===== config.mk =====
export PLATFORM = asap7
export DESIGN_NAME = mem_port_arbiter
export DESIGN_NICKNAME = d
export VERILOG_FILES = /design/src/rtl/mem_port_arbiter.sv
export SDC_FILE = /design/constraint.sdc
export NUM_CORES = 1
export LEC_CHECK = 0
export ABC_AREA = 1
export BUFFER_PORTS_ARGS = -buffer_cell BUFx2_ASAP7_75t_R
export CAP_MARGIN = 40
export CORE_UTILIZATION = 55
export CORNER = TC
export CTS_BUF_LIST = BUFx4_ASAP7_75t_R BUFx8_ASAP7_75t_R
export DETAILED_ROUTE_END_ITERATION = 16
export GPL_TIMING_DRIVEN = 0
export MAX_ROUTING_LAYER = M5
export PLACE_DENSITY = 0.95
export RECOVER_POWER = 25
export SETUP_SLACK_MARGIN = 15.0
export SYNTH_ARGS = -nofsm -noshare
export SYNTH_HDL_FRONTEND = slang
export SYNTH_SLANG_ARGS = --single-unit

===== constraint.sdc =====
# times in ps, capacitances in fF
create_clock -name clk -period 342 [get_ports clk]
set_clock_uncertainty 5 [all_clocks]
set_input_delay 85.5 -clock clk [delete_from_list [all_inputs] [get_ports clk]]
set_output_delay 85.5 -clock clk [all_outputs]
set_load 10 [all_outputs]

===== src/rtl/mem_port_arbiter.sv =====
// mem_port_arbiter: shares one register file between the controller's
// read-only fetch port and the user read/write program-load port.
// Each access is a serialised IDLE -> ACCESS -> DONE transaction.
// A tie between both requesters is settled round-robin by default.
// Define ARB_CU_PRIORITY_EN to make the controller always win a tie instead.
module mem_port_arbiter #(
    parameter int ADDR_W = 4,
    parameter int DATA_W = 8
) (
    input  logic              clk,
    input  logic              reset,
    input  logic              cu_req,
    input  logic [ADDR_W-1:0] cu_address,
    output logic              cu_ack,
    input  logic              usr_req,
    input  logic              usr_wr,
    input  logic [ADDR_W-1:0] usr_address,
    input  logic [DATA_W-1:0] usr_wdata,
    output logic              usr_ack,
    output logic [DATA_W-1:0] rd_data,
    output logic [ADDR_W-1:0] mem_address,
    output logic              mem_wr,
    output logic [DATA_W-1:0] mem_in_data,
    input  logic [DATA_W-1:0] mem_out_data,
    output logic              busy
);

    typedef enum logic [1:0] {
        S_IDLE   = 2'd0,
        S_ACCESS = 2'd1,
        S_DONE   = 2'd2
    } state_t;

    localparam logic ID_CU  = 1'b0;
    localparam logic ID_USR = 1'b1;

    state_t            state_q, state_d;
    logic              last_grant_q, last_grant_d;
    logic [ADDR_W-1:0] addr_q, addr_d;
    logic              wr_q, wr_d;
    logic [DATA_W-1:0] wdata_q, wdata_d;
    logic [DATA_W-1:0] rd_data_q, rd_data_d;

    logic cu_wins_tie;
    logic grant_cu;
    logic grant_usr;

    // Arbitration: only an IDLE cycle can grant; the tie rule is build-selected.
    always_comb begin
`ifdef ARB_CU_PRIORITY_EN
        cu_wins_tie = 1'b1;
`else
        cu_wins_tie = (last_grant_q == ID_USR);
`endif
        grant_cu  = (state_q == S_IDLE) && cu_req && (!usr_req || cu_wins_tie);
        grant_usr = (state_q == S_IDLE) && usr_req && !grant_cu;
    end

    // State register: reset aborts any in-flight transaction without an ack.
    always_ff @(posedge clk or posedge reset) begin
        if (reset) begin
            state_q <= S_IDLE;
        end else begin
            state_q <= state_d;
        end
    end

    // Next-state logic: every transaction walks IDLE -> ACCESS -> DONE.
    always_comb begin
        state_d = state_q;
        case (state_q)
            S_IDLE:   if (grant_cu || grant_usr) state_d = S_ACCESS;
            S_ACCESS: state_d = S_DONE;
            S_DONE:   state_d = S_IDLE;
            default:  state_d = S_IDLE;
        endcase
    end

    // Latch the winner's request on grant; capture read data at the end of ACCESS.
    always_comb begin
        last_grant_d = last_grant_q;
        addr_d       = addr_q;
        wr_d         = wr_q;
        wdata_d      = wdata_q;
        rd_data_d    = rd_data_q;
        if (grant_cu) begin
            last_grant_d = ID_CU;
            addr_d       = cu_address;
            wr_d         = 1'b0;
            wdata_d      = '0;
        end else if (grant_usr) begin
            last_grant_d = ID_USR;
            addr_d       = usr_address;
            wr_d         = usr_wr;
            wdata_d      = usr_wdata;
        end
        if ((state_q == S_ACCESS) && !wr_q) begin
            rd_data_d = mem_out_data;
        end
    end

    // Transaction registers: address/data hold their last values between accesses.
    always_ff @(posedge clk or posedge reset) begin
        if (reset) begin
            last_grant_q <= ID_USR;
            addr_q       <= '0;
            wr_q         <= 1'b0;
            wdata_q      <= '0;
            rd_data_q    <= '0;
        end else begin
            last_grant_q <= last_grant_d;
            addr_q       <= addr_d;
            wr_q         <= wr_d;
            wdata_q      <= wdata_d;
            rd_data_q    <= rd_data_d;
        end
    end

    // Outputs decoded from state so reset drops write-enable and acks at once.
    always_comb begin
        mem_wr  = (state_q == S_ACCESS) && wr_q;
        cu_ack  = (state_q == S_DONE) && (last_grant_q == ID_CU);
        usr_ack = (state_q == S_DONE) && (last_grant_q == ID_USR);
        busy    = (state_q != S_IDLE);
    end

    assign mem_address = addr_q;
    assign mem_in_data = wdata_q;
    assign rd_data     = rd_data_q;

endmodule


# Word-level counts from Yosys, hierarchy flattened
# Cells that the tools add are included.
# totals
reg_bits	24
inputBits	29
output_inout_bits	24
word_cells	36
# op_classes
eq_ne	3
muxes	10
n_bitwise	1
n_reduce_logical	16
# op_table
op	n
$mux 8	2
$logic_and 1x1->1	8
$mux 4	2
$mux 1	4
$pmux 2 s2	1
$reduce_bool 2->1	2
$logic_not 1->1	3
$eq 2x1->1 const B	1
$eq 2x2->1 const B	1
$logic_not 2->1	1
$logic_or 1x1->1	2
$mux 2	1
$ne 2x1->1 const B	1
$not 1->1	1

# Longest topological paths before layout
# Gate-level depths: netlist of the first run.
# depth
ltp_word	8
depth_mapped	7
mapped_depth_nobuf	5

# Worst setup path before layout of the first run
# OpenSTA, ideal clock, no wires.
# synth_timing
kind	register to output
startpoint	register state_q[1]
endpoint	output port cu_ack
t_arrival_ps	177.8
t_required_ps	251.5
setup_slack_ps	73.7
stages_incl_launch_ff	3
n_path_buf	0
path_cell_list	DFFASRHQNx1 INVx1 AND3x1
# synth_between
elab_chain_cells	2
# synth_rtl
element	line	source
start: declaration	37	state_t state_q, state_d;
start signal: assignment	64	state_q <= state_d;
$eq 2x2->1	122	cu_ack = (state_q == S_DONE) && (last_grant_q == ID_CU);
$logic_and 1x1->1	122	
end: declaration	14	output logic cu_ack,
# No other way between the ends.

# Worst setup path after layout of the first run
# layout_timing
startpoint	register state_q[0]
endpoint	output port mem_wr
# layout_between
elab_chain_cells	2
# layout_rtl
element	line	source
$eq 2x1->1	121	mem_wr = (state_q == S_ACCESS) && wr_q;
$logic_and 1x1->1	121	
end: declaration	22	output logic mem_wr,
# No other way between the ends.

==> reports/results.tsv, run 1 <==
metric	value	unit
status	completed	
synth.distinct_cells	17	
synth_top_area_cell	DFFASRHQNx1	
overflow	0	
rrSetupSlack	118	ps
wl_m3	169	µm
path_clk_slew	26	ps
io_pins	53	
ctsLongestPathBuffers	2	
grt_pass1_vias	1305	
relSlewSlack	0.375	
syn_avg_cell_area	0.142	µm²
ant_nets	0	
final_area	24.5	µm²
r2r-start	cu_wins_tie	
routed.top_layer	M5	
finalHoldViolCount	0	
rsz0062_at_grt	no	
hold_slack	39.6	ps
crit_type	register to output port	
slowest_delay	63	ps
tightest_slew	200	ps
r2r_cells	5	
grt_max_degree	25	
yosys_register_bits	24	
vias	1280	
p_leak	15.1	nW
min_to	mem_in_data[7]	
slowest_stage	DFFASRHQNx1	
powerDensity	23700	nW/µm²
vias_per_cell	5.18	
placed_cell_area	24.1	µm²
cts_htree_levels	1	
die_w	7.74	µm
syn2layout_area_growth	35.5	%
cpLargestDelayFamily	buffers and inverters	
slew_viol_final	0	
hp-start	usr_wdata[7]	
cts_root_buf	BUFx4	
synth_top_area_frac	0.503	
io_buffers	52	
clock-sinks	24	
drive_gt1_frac	0.333	
finalPower	0.000582	W
antenna_cells	0	
routedWlPerCell	1.39	µm
timing.final.crit_share	0.892	
setup_tns	0	ps
core-area	30.6	µm²
routed_wirelength	344	µm
gp_congestion	0.566	
cp.required	252	ps
path_buf_inv	3	
synth_area	18.1	µm²
grt_pass1_wl	577	µm
whs_path_depth	3	
max_freq	3280	MHz
setup_viol	0	
ys_seq_area_frac	0.503	
timing.rr.end	mem_in_data[2]	
cts_tree	done	
yosys_warnings	1	
num_rows	20	
cts_buffers	3	
track_usage	0.0965	
synth.top_cells.by_area	DFFASRHQNx1, INVx1, OAI22x1	
dpl.cell_count	242	
holdBufCountCts	0	
drt-initial-drc-count	34	
hpwl	287	µm
crit_arrival	215	ps
nets	237	
peakVddDrop	15100	µV
fp.dieArea	59.8	µm²
wl_m4	36	µm
hold_class	input port to register	
dr.pass1.iters	2	
clk_latency	53	ps
synth_cells	127	
ctsResizeCount	0	
layout_min_cycle_time	305	ps
drv_cap	0	
final_cells	247	
drc	0	
die_h	7.74	µm
initial_core_util	0.591	
critPathMaxFanout	6	
wl_m2	115	µm
crit_path_start_kind	register	
path_cells	BUFx6f > INVx2 > AND3x1 > BUFx2	
critical_path.endpoint_type	output port	
how the worst max path moves through the flow:
stage | startpoint | endpoint | slack (ps) | depth (start not counted)
2_1_floorplan | state_q[1] | cu_ack | 74 | 2
3_3_place_gp | state_q[1] | cu_ack | 71 | 3
3_5_place_dp | state_q[1] | cu_ack | 67 | 3
4_1_cts | state_q[0] | mem_wr | 35 | 4
5_1_grt | state_q[0] | mem_wr | 32 | 4
6_report | state_q[0] | mem_wr | 37 | 4
cells by family after synthesis:
logic type             after synthesis  share of synthesized area
and+or+nand+nor                     30                      0.179
other                                1                    0.00242
buffers and inverters               45                      0.140
AOI/OAI and AO/OA                   27                      0.176
DFF                                 24                      0.503
per-layer routing:
metal  track usage  vias to the layer above
M1               -                      514
M2           0.152                      661
M3           0.151                       78
M4          0.0287                       27
M5          0.0315                        0
M6               -                        0
M7               -                        -
area by class of cell:
| cell class | instances | area (µm²) |
|---|---|---|
| clock buffer | 3 | 0.306 |
| inverter | 39 | 1.74 |
| buffer | 6 | 0.802 |
| tie | 24 | 1.05 |
| multi-input combinational | 57 | 6.42 |
| tap | 40 | 1.17 |
| clock inverter | 1 | 0.0729 |
| fill | 127 | 6.09 |
| timing repair buffer | 53 | 3.88 |
| sequential | 24 | 9.10 |
what timing repair did:
action                                  4_1_cts  5_1_grt
endpoints found under the setup margin        2        0
setup buffers                                 1        0
endpoints found under the hold margin         0        0
power breakdown:
part | leakage, nW | total [W] | switching, W | internal [W]
logic | 10.6 | 0.000374 | 0.000261 | 0.000114
registers | 4.07 | 0.000165 | 0.0000270 | 0.000138
clock network | 0.435 | 0.0000425 | 0.0000253 | 0.0000172
total | 15.1 | 0.000582 | 0.000313 | 0.000269
worst register-to-register path, stage delays in order (launching register included):
cell	delay, ps
DFFASRHQNx1	74
AND2x2	25
BUFx2	39
OAI21x1	18
BUFx6f	27
OAI22x1	18
through the flow:
step / worst slack (ps) / utilization
after floorplan: 73.7 / -
after global placement: 70.9 / 0.786
after detailed placement: 67.0 / 0.786
after CTS: 35.4 / 0.801
after global routing: 31.7 / 0.801
final: 36.9 / 0.801
registers in the layout, indices dropped and copies added, names as in the netlist:
signal,count
cu_wins_tie,1
mem_address,4
rd_data,8
wr_q,1
state_q,2
mem_in_data,8
placed cells by master, fill, tap and decap left out, drive strengths merged:
cell | synthesis | layout
NOR3 | 4 | 4
NAND3 | 1 | 1
DFFASRHQN | 24 | 24
OAI21 | 10 | 10
INV | 39 | 40
OAI22 | 9 | 9
AND2 | 1 | 1
NAND2 | 9 | 9
NOR2 | 11 | 11
TIEHI | 1 | 24
AO21 | 8 | 8
AND3 | 4 | 4
BUF | 6 | 62
synth_stat cells (all sizes together):
library cell / n
AND2: 1
AND3: 4
AO21: 8
BUF: 6
DFFASRHQN: 24
INV: 39
NAND2: 9
NAND3: 1
NOR2: 11
NOR3: 4
OAI21: 10
OAI22: 9
TIEHI: 1
No activity file was read; power rests on OpenSTA's default activity.
==> run 2, diff against run 1 <==
--- a/config.mk
+++ b/config.mk
@@ -8,7 +8,9 @@
 export ABC_AREA = 1
 export BUFFER_PORTS_ARGS = -buffer_cell BUFx2_ASAP7_75t_R
 export CAP_MARGIN = 40
-export CORE_UTILIZATION = 55
+export CELL_PAD_IN_SITES_DETAIL_PLACEMENT = 0
+export CELL_PAD_IN_SITES_GLOBAL_PLACEMENT = 1
+export CORE_UTILIZATION = 43
 export CORNER = TC
 export CTS_BUF_LIST = BUFx4_ASAP7_75t_R BUFx8_ASAP7_75t_R
 export DETAILED_ROUTE_END_ITERATION = 16
==> run 2 against run 1 <==
Net effect: total power rose by 1.2%; via count did not move; die area rose by 20%; clock power rose by 18%.
==> reports/results.tsv, run 2 (synthesis gave the netlist of run 1 again) <==
metric	value	unit	change
mostFrequentLayoutCells	BUFx2, INVx1, DFFASRHQNx1, TIEHIx1		
relSlewSlack	0.365		-0.00978
r2r-start	state_q[1]		
hp-start	usr_wdata[5]		
cts_tree	done		
dpl.cell_count	248		+2.5%
hold_class	input port to register		
crit_type	register to output port		
placed_cell_area	24.2	µm²	+0.73%
hpwl	281	µm	-1.8%
p_leak	15.2	nW	+1.1%
cp.required	252	ps	about the same
cts_buffers	3		unchanged
rrSetupSlack	118	ps	about the same
rsz0062_at_grt	no		
min_to	mem_in_data[5]		
setup_viol	0		unchanged
holdBufCountCts	0		unchanged
io_buffers	52		unchanged
antenna_cells	0		unchanged
critPathMaxFanout	6		unchanged
wl_m2	129	µm	+12%
final_common_cell	BUFx2		
grt_pass1_wl	575	µm	-0.35%
cts_htree_levels	1		unchanged
clk_latency	53	ps	about the same
initial_core_util	0.453		-0.138
core-area	39.9	µm²	+30%
final_area	24.8	µm²	+1.1%
tightest_slew	203	ps	+3.13 ps
drc	0		unchanged
timing.final.crit_share	0.890		-0.00242
drive_gt1_frac	0.333		unchanged
routed_wirelength	351	µm	+2.0%
layout_min_cycle_time	304	ps	-0.828 ps
wl_m3	164	µm	-3.0%
io_pins	53		unchanged
timing.rr.end	mem_in_data[3]		
nets	237		unchanged
critical_path.endpoint_type	output port		
clock-sinks	24		unchanged
whs_path_depth	3		unchanged
grt_max_degree	25		unchanged
drv_cap	0		unchanged
max_freq	3290	MHz	+0.27%
routedWlPerCell	1.39	µm	-0.38%
crit_arrival	214	ps	about the same
syn2layout_area_growth	37.1	%	
powerDensity	23700	nW/µm²	about the same
die_h	8.49	µm	+9.7%
peakVddDrop	6540	µV	-57%
drt-initial-drc-count	33		-2.9%
num_rows	23		+15%
pre_cts_ws	64.7	ps	-2.28 ps
ctsResizeCount	0		unchanged
overflow	0		unchanged
finalHoldViolCount	0		unchanged
die_w	8.49	µm	+9.7%
gp_congestion	0.585		+3.4%
r2r_cells	6		+1
final_cells	253		+2.4%
crit_path_start_kind	register		
fin_ws	37.7	ps	+0.828 ps
dr.pass1.iters	3		+1
cts_root_buf	BUFx4		
vias_per_cell	5.06		-2.4%
setup_tns	0	ps	unchanged
ant_nets	0		unchanged
path_clk_slew	25	ps	about the same
ctsLongestPathBuffers	2		unchanged
status	completed		
slew_viol_final	0		unchanged
fp.dieArea	72.0	µm²	+20%
grt_pass1_vias	1317		+0.92%
vias	1280		unchanged
track_usage	0.0834		-0.0130
wl_m4	30	µm	-17%
run 2: area by class of cell:
cell class	instances	area [µm²]
Clock buffer	4	0.481
Buffer	6	0.802
Timing Repair Buffer	53	3.88
Inverter	39	1.74
Multi-Input combinational cell	57	6.42
Sequential cell	24	9.10
Fill cell	233	15.1
Tie cell	24	1.05
Tap cell	46	1.34
run 2: stage by stage:
step | power (W) | hold slack, ps | util
3_5_place_dp | 0.000541 | 52.5 | 0.607
6_report | 0.000589 | 40.8 | 0.621
4_1_cts | 0.000593 | 40.1 | 0.621
2_1_floorplan | 0.000474 | 50.7 | -
3_3_place_gp | 0.000536 | 52.2 | 0.607
5_1_grt | 0.000608 | 39.5 | 0.621
run 2: repair_timing:
action,in CTS,in global routing
setup endpoints to repair,2,0
setup buffers,1,0
endpoints found under the hold margin,0,0
run 2: metal layers:
layer,part of all wire,vias to the layer above,global-route usage
M7,0,-,-
M6,0,0,-
M5,0.074,0,0.0269
M4,0.085,31,0.0203
M3,0.47,79,0.128
M2,0.37,656,0.138
M1,-,514,-
run 2: report_power, final:
| group | leakage (nW) | internal, W | switching, W | total, W |
|---|---|---|---|---|
| sequential | 4.07 | 0.000138 | 0.0000263 | 0.000165 |
| combinational | 10.6 | 0.000114 | 0.000261 | 0.000374 |
| clock | 0.597 | 0.0000257 | 0.0000244 | 0.0000502 |
run 2: worst max path at each step:
stage	slack (ps)	to	start
after floorplan	74	cu_ack	state_q[1]
after global placement	71	cu_ack	state_q[1]
after detailed placement	65	usr_ack	state_q[1]
after CTS	37	mem_wr	state_q[0]
after global routing	33	mem_wr	state_q[0]
final	38	mem_wr	state_q[0]
run 2: critical path, cell delays in order, from the launching register on:
cell and delay [ps]:
DFFASRHQNx1 63, BUFx6f 27, INVx2 9, AND3x1 22
BUFx2 37
